**src/rtl/tanh_plan_arbiter.sv**
```systemverilog
// tanh_plan_arbiter: round-robin arbiter/sequencer sharing one PLAN tanh core
// among NUM_REQ requesters. One operation is outstanding at a time:
// grant -> launch -> wait for core -> hold response until accepted.
// Optional feature macro: TANH_ARB_TIMEOUT_EN (watchdog on the core wait,
// returns +1.0 with rsp_err=1 after TIMEOUT WAIT cycles).
module tanh_plan_arbiter #(
  parameter int N       = 32,
  parameter int NUM_REQ = 4,
  parameter int IDW     = 2,
  parameter int TIMEOUT = 15
) (
  input  logic                 clk,
  input  logic                 rst_n,
  input  logic [NUM_REQ-1:0]   req_valid,
  output logic [NUM_REQ-1:0]   req_ready,
  input  logic [NUM_REQ*N-1:0] req_x,
  output logic                 rsp_valid,
  input  logic                 rsp_ready,
  output logic [IDW-1:0]       rsp_id,
  output logic [N-1:0]         rsp_data,
  output logic                 rsp_err,
  output logic                 core_start,
  output logic [N-1:0]         core_x,
  input  logic                 core_done,
  input  logic [N-1:0]         core_result,
  output logic                 busy
);

  localparam logic [1:0] S_IDLE  = 2'd0;
  localparam logic [1:0] S_ISSUE = 2'd1;
  localparam logic [1:0] S_WAIT  = 2'd2;
  localparam logic [1:0] S_RESP  = 2'd3;

  // +1.0 in Q(N/2).(N/2): the saturated tanh value used for watchdog errors
  localparam logic [N-1:0] SAT_ONE = N'(1) << (N/2);

  logic [1:0]         state;
  logic [IDW-1:0]     rr_ptr;
  logic [IDW-1:0]     id;
  logic               found;
  logic [IDW-1:0]     gnt_idx;
  logic [IDW-1:0]     rr_next;
  logic [NUM_REQ-1:0] gnt_oh;
  logic               tmo;
  int                 idx;

  // Rotating priority search: walk offsets from the far end down so the
  // requester closest to rr_ptr (offset 0 first) wins.
  always_comb begin
    found   = 1'b0;
    gnt_idx = '0;
    idx     = 0;
    for (int k = NUM_REQ - 1; k >= 0; k--) begin
      idx = int'(rr_ptr) + k;
      if (idx >= NUM_REQ) idx = idx - NUM_REQ;
      if (req_valid[idx]) begin
        found   = 1'b1;
        gnt_idx = IDW'(idx);
      end
    end
  end

  // Pointer moves one past the winner; explicit wrap keeps non-power-of-two
  // NUM_REQ correct.
  assign rr_next = (gnt_idx == IDW'(NUM_REQ - 1)) ? '0 : gnt_idx + 1'b1;
  assign gnt_oh  = NUM_REQ'(1) << gnt_idx;
  assign busy    = (state != S_IDLE);

`ifdef TANH_ARB_TIMEOUT_EN
  localparam int CW = $clog2(TIMEOUT + 1);
  logic [CW-1:0] wait_cnt;
  logic          err_q;

  // Watchdog counter: cleared while issuing, counts each WAIT cycle
  always_ff @(posedge clk or negedge rst_n) begin
    if (!rst_n)                 wait_cnt <= '0;
    else if (state == S_ISSUE)  wait_cnt <= '0;
    else if (state == S_WAIT)   wait_cnt <= wait_cnt + 1'b1;
  end

  // Fires on the WAIT cycle in which the count reaches TIMEOUT
  assign tmo = (state == S_WAIT) && (wait_cnt == CW'(TIMEOUT - 1));

  // Error flag: a real core_done in the same cycle wins over the watchdog
  always_ff @(posedge clk or negedge rst_n) begin
    if (!rst_n)                              err_q <= 1'b0;
    else if (state == S_WAIT)                err_q <= tmo && !core_done;
    else if (state == S_RESP && rsp_ready)   err_q <= 1'b0;
  end

  assign rsp_err = err_q;
`else
  localparam int unused_timeout = TIMEOUT;
  assign tmo     = 1'b0;
  assign rsp_err = 1'b0;
`endif

  // Main sequencer: grant, launch, wait for the core, hold the response
  always_ff @(posedge clk or negedge rst_n) begin
    if (!rst_n) begin
      state      <= S_IDLE;
      rr_ptr     <= '0;
      id         <= '0;
      req_ready  <= '0;
      rsp_valid  <= 1'b0;
      rsp_id     <= '0;
      rsp_data   <= '0;
      core_start <= 1'b0;
      core_x     <= '0;
    end else begin
      case (state)
        S_IDLE: begin
          if (found) begin
            req_ready <= gnt_oh;
            core_x    <= req_x[gnt_idx*N +: N];
            id        <= gnt_idx;
            rr_ptr    <= rr_next;
            state     <= S_ISSUE;
          end
        end
        S_ISSUE: begin
          req_ready  <= '0;
          core_start <= 1'b1;
          state      <= S_WAIT;
        end
        S_WAIT: begin
          core_start <= 1'b0;
          if (core_done) begin
            rsp_data  <= core_result;
            rsp_id    <= id;
            rsp_valid <= 1'b1;
            state     <= S_RESP;
          end else if (tmo) begin
            rsp_data  <= SAT_ONE;
            rsp_id    <= id;
            rsp_valid <= 1'b1;
            state     <= S_RESP;
          end
        end
        default: begin
          if (rsp_ready) begin
            rsp_valid <= 1'b0;
            state     <= S_IDLE;
          end
        end
      endcase
    end
  end

endmodule

```
**config.mk**
```make
export PLATFORM = ihp-sg13g2
export DESIGN_NAME = tanh_plan_arbiter
export DESIGN_NICKNAME = d
export VERILOG_FILES = /design/src/rtl/tanh_plan_arbiter.sv
export SDC_FILE = /design/constraint.sdc
export NUM_CORES = 1
export LEC_CHECK = 0
export ABC_AREA = 1
export CORE_UTILIZATION = 49
export DETAILED_ROUTE_END_ITERATION = 8
export DONT_BUFFER_PORTS = 1
export HOLD_SLACK_MARGIN = 0.12
export PLACE_DENSITY = 0.71
export SYNTH_ARGS = -nofsm -noshare
export SYNTH_HDL_FRONTEND = slang
export SYNTH_SLANG_ARGS = --single-unit
```
**constraint.sdc**
```tcl
create_clock -name clk -period 1.8 [get_ports clk]
set_input_delay 0.27 -clock clk [delete_from_list [all_inputs] [get_ports clk]]
set_output_delay 0.27 -clock clk [all_outputs]
set_load 0.02 [all_outputs]
```
## Word level (Yosys, flattened, before mapping)

Cells that the tools add are included.

| word-level totals | value |
|---|---|
| latch bits | 0 |
| memory bits (read-only) | 0 |
| memories | 0 |
| register bits | 78 |
| output and inout port bits | 74 |
| memory bits (writable) | 0 |

| operators by class | value |
|---|---|
| div/mod/pow operators | 0 |
| equality and inequality tests | 5 |
| multipliers | 0 |
| add/subtract/negate cells | 8 |
| bitwise operators | 1 |
| shift operators | 2 |
| muxes and demuxes | 37 |
| reduce and logical (&&, ||, !) cells | 12 |
| magnitude comparators | 8 |

Operators by type and width:

| cell | count |
|---|---|
| 32-bit two-way mux | 5 |
| 32-bit by 4-bit less-than comparator with 1-bit output, second input constant | 4 |
| 128-bit by 8-bit indexed part select with 32-bit output | 1 |
| 2-bit two-way mux | 9 |
| 1-bit two-way mux | 14 |
| 3-bit by 3-bit subtractor with 4-bit output, second input constant | 3 |
| 3-bit >= comparator, second input constant | 3 |
| 1-bit binary-select mux with 2-bit select | 4 |
| 4-bit one-hot mux with 2 select lines | 1 |
| 2-bit nonzero test | 4 |
| 2-bit by 2-bit adder with 3-bit output, second input constant | 2 |
| 2-bit one-hot mux with 3 select lines | 1 |
| 2-bit AND reduction | 3 |
| 3-bit AND reduction | 2 |
| 2-bit equality test, second input constant | 2 |
| 4-bit two-way mux | 1 |
| 2-bit != test, second input constant | 2 |
| 1-bit one-hot mux with 2 select lines | 2 |
| 4-bit nonzero test | 1 |
| 1-bit by 2-bit << shifter with 4-bit output, first input constant | 1 |
| 2-bit by 3-bit subtractor with 4-bit output, second input constant | 1 |
| 2-bit by 1-bit adder with 3-bit output, second input constant | 1 |
| 2-bit by 3-bit >= comparator with 1-bit output, second input constant | 1 |
| 2-bit by 1-bit adder with 2-bit output, second input constant | 1 |
| 4 further kinds | 4 |

## Longest topological paths before layout

Gate-level depths: netlist (run 1).

| logic depth | value |
|---|---|
| depth in word-level cells | 13 |
| depth in mapped cells | 16 |

## Worst setup path before layout (run 1)

OpenSTA, ideal clock, no wires.

| path | value |
|---|---|
| path kind | input-to-reg |
| from | in req_valid[2] |
| to | reg core_x[10] |
| data required time | 1682 ps |
| setup slack | 497 ps |
| cell stages on the path | 15 |
| setup time | 118 ps |
| data arrival time | 1185 ps |
| path through | inv_1 nand2_1 nand2_2 nor2_1 nor2_2 nand2_2 nand2_1 nand2_1 nand2_2 buf_8 nor2_2 buf_8 a21oi_1 nor2b_1 nor2b_2 |

| between the ends | value |
|---|---|
| word-level cells in the longest chain between the ends | 8 |
| elaborated cells on any way between the ends | 22 |

RTL lines:

| element | RTL line | RTL |
|---|---|---|
| from (decl) | 14 | `input logic [NUM_REQ-1:0] req_valid,` |
| 1-bit binary-select mux with 2-bit select | 56 | `if (req_valid[idx]) begin` |
| 1-bit two-way mux (not written as such) (2 in series) | 56 |  |
| 2-bit two-way mux / 1-bit two-way mux (equally long branches) (4 in series) | 56 |  |
| 128-bit by 8-bit indexed part select with 32-bit output / 2-bit AND reduction (equally long branches) | -- |  |
| to (signal assigned) | 115 | `core_x <= req_x[gnt_idx*N +: N];` |
| to (decl) | 23 | `output logic [N-1:0] core_x,` |

Parallel ways exist; a longest one is shown, timed or not. The select of a mux whose other input is x is not followed.
A chain may end at the register's enable or synchronous reset.

## Final worst setup path (run 1)

| path | value |
|---|---|
| from | reg rr_ptr[0] |
| to | reg core_x[22] |

| between the ends | value |
|---|---|
| word-level cells in the longest chain between the ends | 11 |
| elaborated cells on any way between the ends | 37 |

RTL lines:

| element | RTL line | RTL |
|---|---|---|
| from (decl) | 38 | `logic [IDW-1:0] rr_ptr;` |
| from (signal assigned) | 117 | `rr_ptr <= rr_next;` |
| 2-bit by 2-bit adder with 3-bit output | 54 | `idx = int'(rr_ptr) + k;` |
| 3-bit by 3-bit subtractor with 4-bit output / 3-bit >= comparator (equally long branches) | 55 | `if (idx >= NUM_REQ) idx = idx - NUM_REQ;` |
| 32-bit two-way mux | 55 |  |
| 1-bit binary-select mux with 2-bit select | 56 |  |
| 1-bit two-way mux (not written as such) (2 in series) | 56 |  |
| 2-bit two-way mux / 1-bit two-way mux (equally long branches) (4 in series) | 56 |  |
| 128-bit by 8-bit indexed part select with 32-bit output / 2-bit AND reduction (equally long branches) | -- |  |

Parallel ways exist; a longest one is shown, timed or not. The select of a mux whose other input is x is not followed.

==> qor.txt, run 1 <==
Drt pass-1 iters -> 4
Pin count of the biggest net entering global routing -> 67
Ys flop type -> dfrbpq_1
Final WL -> 21.70 mm
Fin crit share -> 89.76%
N_taps -> 0
Top achievable clock speed -> 619.0 MHz
Synthesized area -> 8058 um^2
Final Net Count -> 768
Clock buffer depth -> 2
Total number of vias -> 3880
First-pass GRT wire length -> 30.80 mm
Die area -> 26650 um^2
Top routing layer used -> Metal4
DRC errors left -> 0
DRT antenna net count -> 0
Clock period minus worst slack -> 1616 ps
Metal4 routed WL -> 705 um
WS Path Type -> reg -> reg
DRT iter0 DRCs -> 240
CP Data Arrival Time -> 1830 ps
Worst hold path type -> in -> async
Core area -> 15930 um^2
Share of post-route cells with drive strength above 1 -> 9.667%
CP Max Fanout -> 8
Reg2Reg Depth -> 14
Post-synthesis sequential area ratio -> 47.42%
CP required -> 2010 ps
Max-fanout violation count -> 2
WL/cell -> 36.17 um
Gr ovfl total -> 0
FF-to-FF End -> core_x[22]
Synth top area share -> 47.42%
Slew Viols, Final -> 0
Post-synthesis cell type count -> 26
Die X -> 163.2 um
CTS clk-pin slew, worst paths -> 30 ps
Final Setup Violations -> 0
Synth area leaders -> dfrbpq_1 47%, nand3_1 9.8%, nor2b_1 8.3%, mux2_1 7.4%, nand2_1 5.1%
Crit path launch type -> flop
Vias in the first global route -> 4039
Initial Util -> 50.59%
Final Skew -> 5.414 ps
P&R area growth vs syn -> 14.48%
Crit end category -> flop
Port Buffers -> 0
Biggest area consumer among synthesized cells -> dfrbpq_1
Clk Tree Root Cell -> buf_4
Die Ht -> 163.2 um
I/O pin count -> 242
Post-Synthesis Cells -> 513
Status -> complete, but fails checks
Worst Max-Slew Pin Slew -> 320.4 ps
Syn Nets -> 681
Initial antenna violation count -> 0
Syn Area/Cell -> 15.71 um^2
Post-Route Setup TNS -> 0 ps
Detailed placer's ending HPWL -> 16.86 mm
Clock latency at the later pin of the worst-skew pair -> 330 ps
Clock sink count -> 78
R2r startpoint -> rr_ptr[0]
Routability congestion estimate -> 0.6395
Metal2 WL -> 10.74 mm
Metal3 routed WL -> 10.25 mm
N_diodes -> 0
CTS tree -> done
Reg2reg setup slack -> 180 ps
RSZ-0062 raised after global routing -> false
Failing checks -> max-fanout violations
Max-cap violations -> 0
Relative slew slack -> 87.22%
CTS Buf Count -> 17
H-tree depth -> 4
Final hold vios -> 0
Via-per-instance ratio -> 6.467
Synth warnings -> 1
Total GRT Usage -> 10.67%
FF+latch count, synth -> 78
Row count -> 33
timing repair:
| item | 4_1_cts | 5_1_grt |
|---|---|---|
| setup buffers | 0 | 5 |
| hold buffers | 36 | 3 |
| resized for setup | 0 | 9 |
| endpoints found under the hold margin | 47 | 10 |
| setup endpoints to repair | 0 | 33 |
cells in the final DEF (no fill, tap or decap), drive strengths merged:
cell / count
nand3: 87
buf: 84
dfrbpq: 78
nor2b: 75
nand2: 66
dlygate4sd3: 39
mux2: 33
nand2b: 33
a21oi: 28
nor2: 22
inv: 21
nand4: 19
o21ai: 9
xnor2: 1
xor2: 1
and2: 1
a21o: 1
nand3b: 1
tielo: 1
area by class of cell:
class                      instances  area (um^2)
clock buffer                      17        391.9
multi-input combinational        377         3687
inverter                          19        108.9
timing repair buffer             106         1196
sequential                        78         3823
tie                                1        7.258
clock inverter                     2        10.89
fill                             849         6702
sequential cells by signal (all words and copies together), names as in the netlist:
name,flops
rsp_id,2
rsp_valid,1
id,2
rsp_data,32
rr_ptr,2
state,2
core_x,32
core_start,1
req_ready,4
through the flow:
step	worst slack (ps)	cells	util, %	area [um^2]	hold WS [ps]
floorplan	496.7	513	-	8058	282.3
global placement	118.0	536	50.95	8114	302.9
detailed placement	26.42	536	50.95	8114	304.8
CTS	6.282	591	57.17	9105	127.7
global route	3.139	600	57.92	9224	125.6
finish	184.4	600	57.92	9224	66.48
layer usage:
metal / track usage, % / vias up
Metal2: 25.20 / 1827
Metal1: - / 1942
Metal4: 0.5343 / 0
Metal3: 17.76 / 111
Metal5: 0 / -
cell usage after synthesis, types with 12 or more instances:
cell and n:
nor2_1 18, a21oi_1 25, buf_2 16, mux2_1 33, nor2b_1 74, nand4_1 19, nand2b_1 33, buf_1 12
dfrbpq_1 78, nand3_1 87, nand2_1 57, inv_1 16
how the worst max path moves through the flow:
stage,startpoint,slack (ps),depth (start not counted),endpoint
after CTS,rr_ptr[0],6,14,core_x[14]
after floorplan,req_valid[2],500,15,core_x[10]
after global placement,rr_ptr[0],120,13,core_x[10]
after global routing,rr_ptr[0],3,16,core_x[14]
after detailed placement,rr_ptr[0],30,14,core_x[12]
final,rr_ptr[0],180,14,core_x[22]
worst max-delay path, stage by stage, from the launching register on:
cell	delay, ps
dfrbpq_2	230
buf_1	120
nand2_2	60
nand2_2	50
nand2_1	90
and2_1	120
nand2_1	40
nor2_1	60
nor2_2	140
inv_2	100
buf_1	140
buf_2	140
nor2_1	80
nor2b_1	110
nor2b_1	40
kinds of logic after synthesis:
kind of cell	after synthesis	share of synthesized area, %
buffers and inverters	57	6.823
other	1	0.09007
xor gates and xnor gates	2	0.3603
DFF	78	47.42
and+or+nand+nor	304	33.35
muxes	33	7.431
AOI/OAI and AO/OA	38	4.526
Power of run 1 is left out: the tool's default activity adds up to more than one toggle a clock period on the data nets, which glitch-free logic cannot reach.
==> run 2, diff against run 1 <==
--- a/config.mk
+++ b/config.mk
@@ -5,7 +5,6 @@
 export SDC_FILE = /design/constraint.sdc
 export NUM_CORES = 1
 export LEC_CHECK = 0
-export ABC_AREA = 1
 export CORE_UTILIZATION = 49
 export DETAILED_ROUTE_END_ITERATION = 8
 export DONT_BUFFER_PORTS = 1
==> run 2 against run 1 <==
Against the previous run: wire length up 3.9%; area after synthesis decreased by 3.2%; the flow still finishes with violations (max-fanout violations); maximum frequency is 4.0% lower; via count increased by 3.3%; utilization rose by 2.3 points; die area shrank 2.5%; clock skew decreased by 0.89 ps.
==> qor.txt, run 2 <==
Worst Max-Slew Pin Slew -> 397.7 ps (+77.32 ps)
Max-cap violations -> 0 (unchanged)
CP Data Arrival Time -> 1890 ps (+60 ps)
Ys flop type -> dfrbpq_1
FF-to-FF End -> core_x[22]
Initial Util -> 49.71% (-0.88 points)
CP peak stage delay -> 400 ps (+170 ps)
CP Max Fanout -> 8 (unchanged)
Hold endpoint -> core_x[29]
Die X -> 161.2 um (-1.3%)
WS Path Type -> reg -> reg
Final hold vios -> 0 (unchanged)
Post-Synthesis Cells -> 447 (-13%)
I/O pin count -> 242 (unchanged)
Post-Route Setup TNS -> 0 ps (unchanged)
CTS tree -> done
Clock period minus worst slack -> 1682 ps (+66.74 ps)
CTS clk-pin slew, worst paths -> 40 ps (about the same)
Syn Nets -> 615 (-9.7%)
Final Net Count -> 737 (-4.0%)
FILL cells -> 762 (-10%)
CP bufs+invs -> 3 (-1)
WL/cell -> 39.62 um (+9.5%)
Core area -> 15690 um^2 (-1.5%)
Biggest area consumer among synthesized cells -> dfrbpq_1
Relative slew slack -> 84.14% (-3.1 points)
Commonest non-fill, non-tap cells in the layout -> 78 x dfrbpq_1, 75 x dlygate4sd3_1, 65 x buf_1, 59 x inv_1, 42 x o21ai_1
Crit end category -> flop
Clk Tree Root Cell -> buf_4
Post-synthesis cell type count -> 29 (+12%)
Pin count of the biggest net entering global routing -> 50 (-25%)
Drt pass-1 iters -> 4 (unchanged)
Metal2 WL -> 10.95 mm (+1.9%)
Max IR drop VDD -> 0.01272 V
Worst hold path type -> in -> reg
Count leader, synth -> dfrbpq_1
Status -> complete, but fails checks
Crit path cell chain -> nor2_1 -> nand2_1 -> buf_2 -> buf_1 -> a221oi_1 -> dlygate4sd3_1 -> a22oi_1
Initial antenna violation count -> 0 (unchanged)
Final Skew -> 4.521 ps (-0.8934 ps)
Clock latency at the later pin of the worst-skew pair -> 330 ps (about the same)
Clock sink count -> 78 (unchanged)
Synth top area share -> 49.01% (+1.6 points)
RSZ-0062 raised after global routing -> false
Slew Viols, Final -> 0 (unchanged)
Post-synth top cells -> 78 x dfrbpq_1, 57 x inv_1, 42 x o21ai_1
CP required -> 2000 ps (about the same)
Reg2Reg Depth -> 7 (-7)
Regs by FF count -> core_x x32, rsp_data x32, req_ready x4
Worst setup path startpoint -> state[0]
Final WL -> 22.54 mm (+3.9%)
Metal4 routed WL -> 1.005 mm (+43%)
CTS Buf Count -> 17 (unchanged)
FF+latch count, synth -> 78 (unchanged)
Share of post-route cells with drive strength above 1 -> 5.624% (-4.0 points)
First-pass GRT wire length -> 31.51 mm (+2.3%)
CP max-delay cell -> dlygate4sd3_1
R2r startpoint -> state[0]
Top achievable clock speed -> 594.4 MHz (-4.0%)
Failing checks -> max-fanout violations
Row count -> 33 (unchanged)
Delay-heaviest family, CP -> buffers and inverters
P&R area growth vs syn -> 21.08%
Via-per-instance ratio -> 7.046 (+9.0%)
Vias in the first global route -> 3940 (-2.5%)
N_taps -> 0 (unchanged)
Port Buffers -> 0 (unchanged)
Power Density -> 806.1 nW/um^2
DRT antenna net count -> 0 (unchanged)
Fin crit share -> 93.46% (+3.7 points)
HP Start -> req_x[61]
Total GRT Usage -> 11.03% (+0.36 points)
Total number of vias -> 4009 (+3.3%)
Syn Area/Cell -> 17.45 um^2 (+11%)
Worst setup margin -> 117.7 ps (-66.74 ps)
H-tree depth -> 4 (unchanged)
Commonest non-fill, non-tap cell in the layout -> dfrbpq_1
Metal3 routed WL -> 10.51 mm (+2.5%)
Gr ovfl total -> 0 (unchanged)
DRT iter0 DRCs -> 301 (+25%)
Pre-CTS WS -> 301.4 ps (+275.0 ps)
Final Setup Violations -> 0 (unchanged)
Post-synthesis sequential area ratio -> 49.01% (+1.6 points)
Synth warnings -> 1 (unchanged)
Routability congestion estimate -> 0.6162 (-3.6%)
Detailed placer's ending HPWL -> 15.86 mm (-5.9%)
Die area -> 25970 um^2 (-2.5%)
Max-fanout violation count -> 1 (-1)
Reg2reg setup slack -> 120 ps (-70 ps)
DRC errors left -> 0 (unchanged)
Synthesized area -> 7798 um^2 (-3.2%)
Worst hold path stage count -> 2
N_diodes -> 0 (unchanged)
Synth area leaders -> dfrbpq_1 49%, mux2_1 8.1%, a221oi_1 6.5%, o21ai_1 4.9%, a22oi_1 4.9%
Leakage -> 469.0 nW
Die Ht -> 161.2 um (-1.3%)
Clock buffer depth -> 2 (unchanged)
Crit path launch type -> flop
==> run 2: cell count changes after synthesis, sizes merged, moves of 6 or more <==
cell    delta
nand4     -19
a22oi     +35
nand2     -51
nor2      -17
a21oi      -6
a221oi    +35
o21ai     +33
a21o      +18
buf        +9
inv       +38
nor2b     -70
and3      +17
nand3     -70
nand2b    -29
==> run 2: what timing repair did <==
| item | in CTS | in global routing |
|---|---|---|
| resized for setup | 0 | 3 |
| setup buffers | 0 | 5 |
| hold buffers | 71 | 4 |
| setup endpoints to repair | 0 | 8 |
| hold endpoints to repair | 102 | 3 |
==> run 2: final cells by class <==
cell class	count	area, um^2	area share [%]
clock inverter	2	10.89	0.1153
sequential	78	3821	40.47
tie	1	7.258	0.07686
inverter	57	310.3	3.286
clock buffer	17	391.9	4.151
multi-input combinational	264	3099	32.82
timing repair buffer	150	1802	19.08
==> run 2: report_power, final <==
group | internal [mW] | total (mW) | switching, mW
sequential | 3.52 | 4.41 | 0.895
clock | 0.672 | 1.14 | 0.467
combinational | 1.02 | 2.06 | 1.04
total | 5.21 | 7.61 | 2.40
==> run 2: worst max-delay path by stage <==
stage,endpoint,slack [ps],cells after the start
final,core_x[22],120,7
after global routing,core_x[30],2,7
after CTS,core_x[2],30,7
after global placement,core_x[7],360,8
after floorplan,core_x[28],650,8
after detailed placement,core_x[10],300,8
==> run 2: layer usage <==
metal   track usage [%]  share of wire, %  vias up
Metal1                -                 -     1907
Metal2            27.17                49     1909
Metal3            17.99                47      187
Metal4                0               4.5        6
Metal5                0              0.37        -
==> run 2: cell families (layout without fill, tap and decap cells) <==
logic type      Yosys count  count (layout)  share of synthesized area (%)
flops                    78              78                          49.01
buf+inv                 104             226                          11.17
mux                      35              35                          8.145
other cells               1               1                        0.09308
compound gates          153             153                          22.00
simple gates             76              76                          9.587
==> run 2: through the flow <==
stage	hold slack, ps	cell area (um^2)	total power [mW]	utilization [%]	cells
global route	123.0	9442	7.983	60.19	569
global placement	274.3	7677	6.092	48.94	457
finish	138.4	9442	7.612	60.19	569
detailed placement	280.4	7677	6.167	48.94	457
CTS	120.1	9239	7.531	58.89	547
floorplan	262.6	7798	5.717	-	447
(Power assumes the default switching activity.)
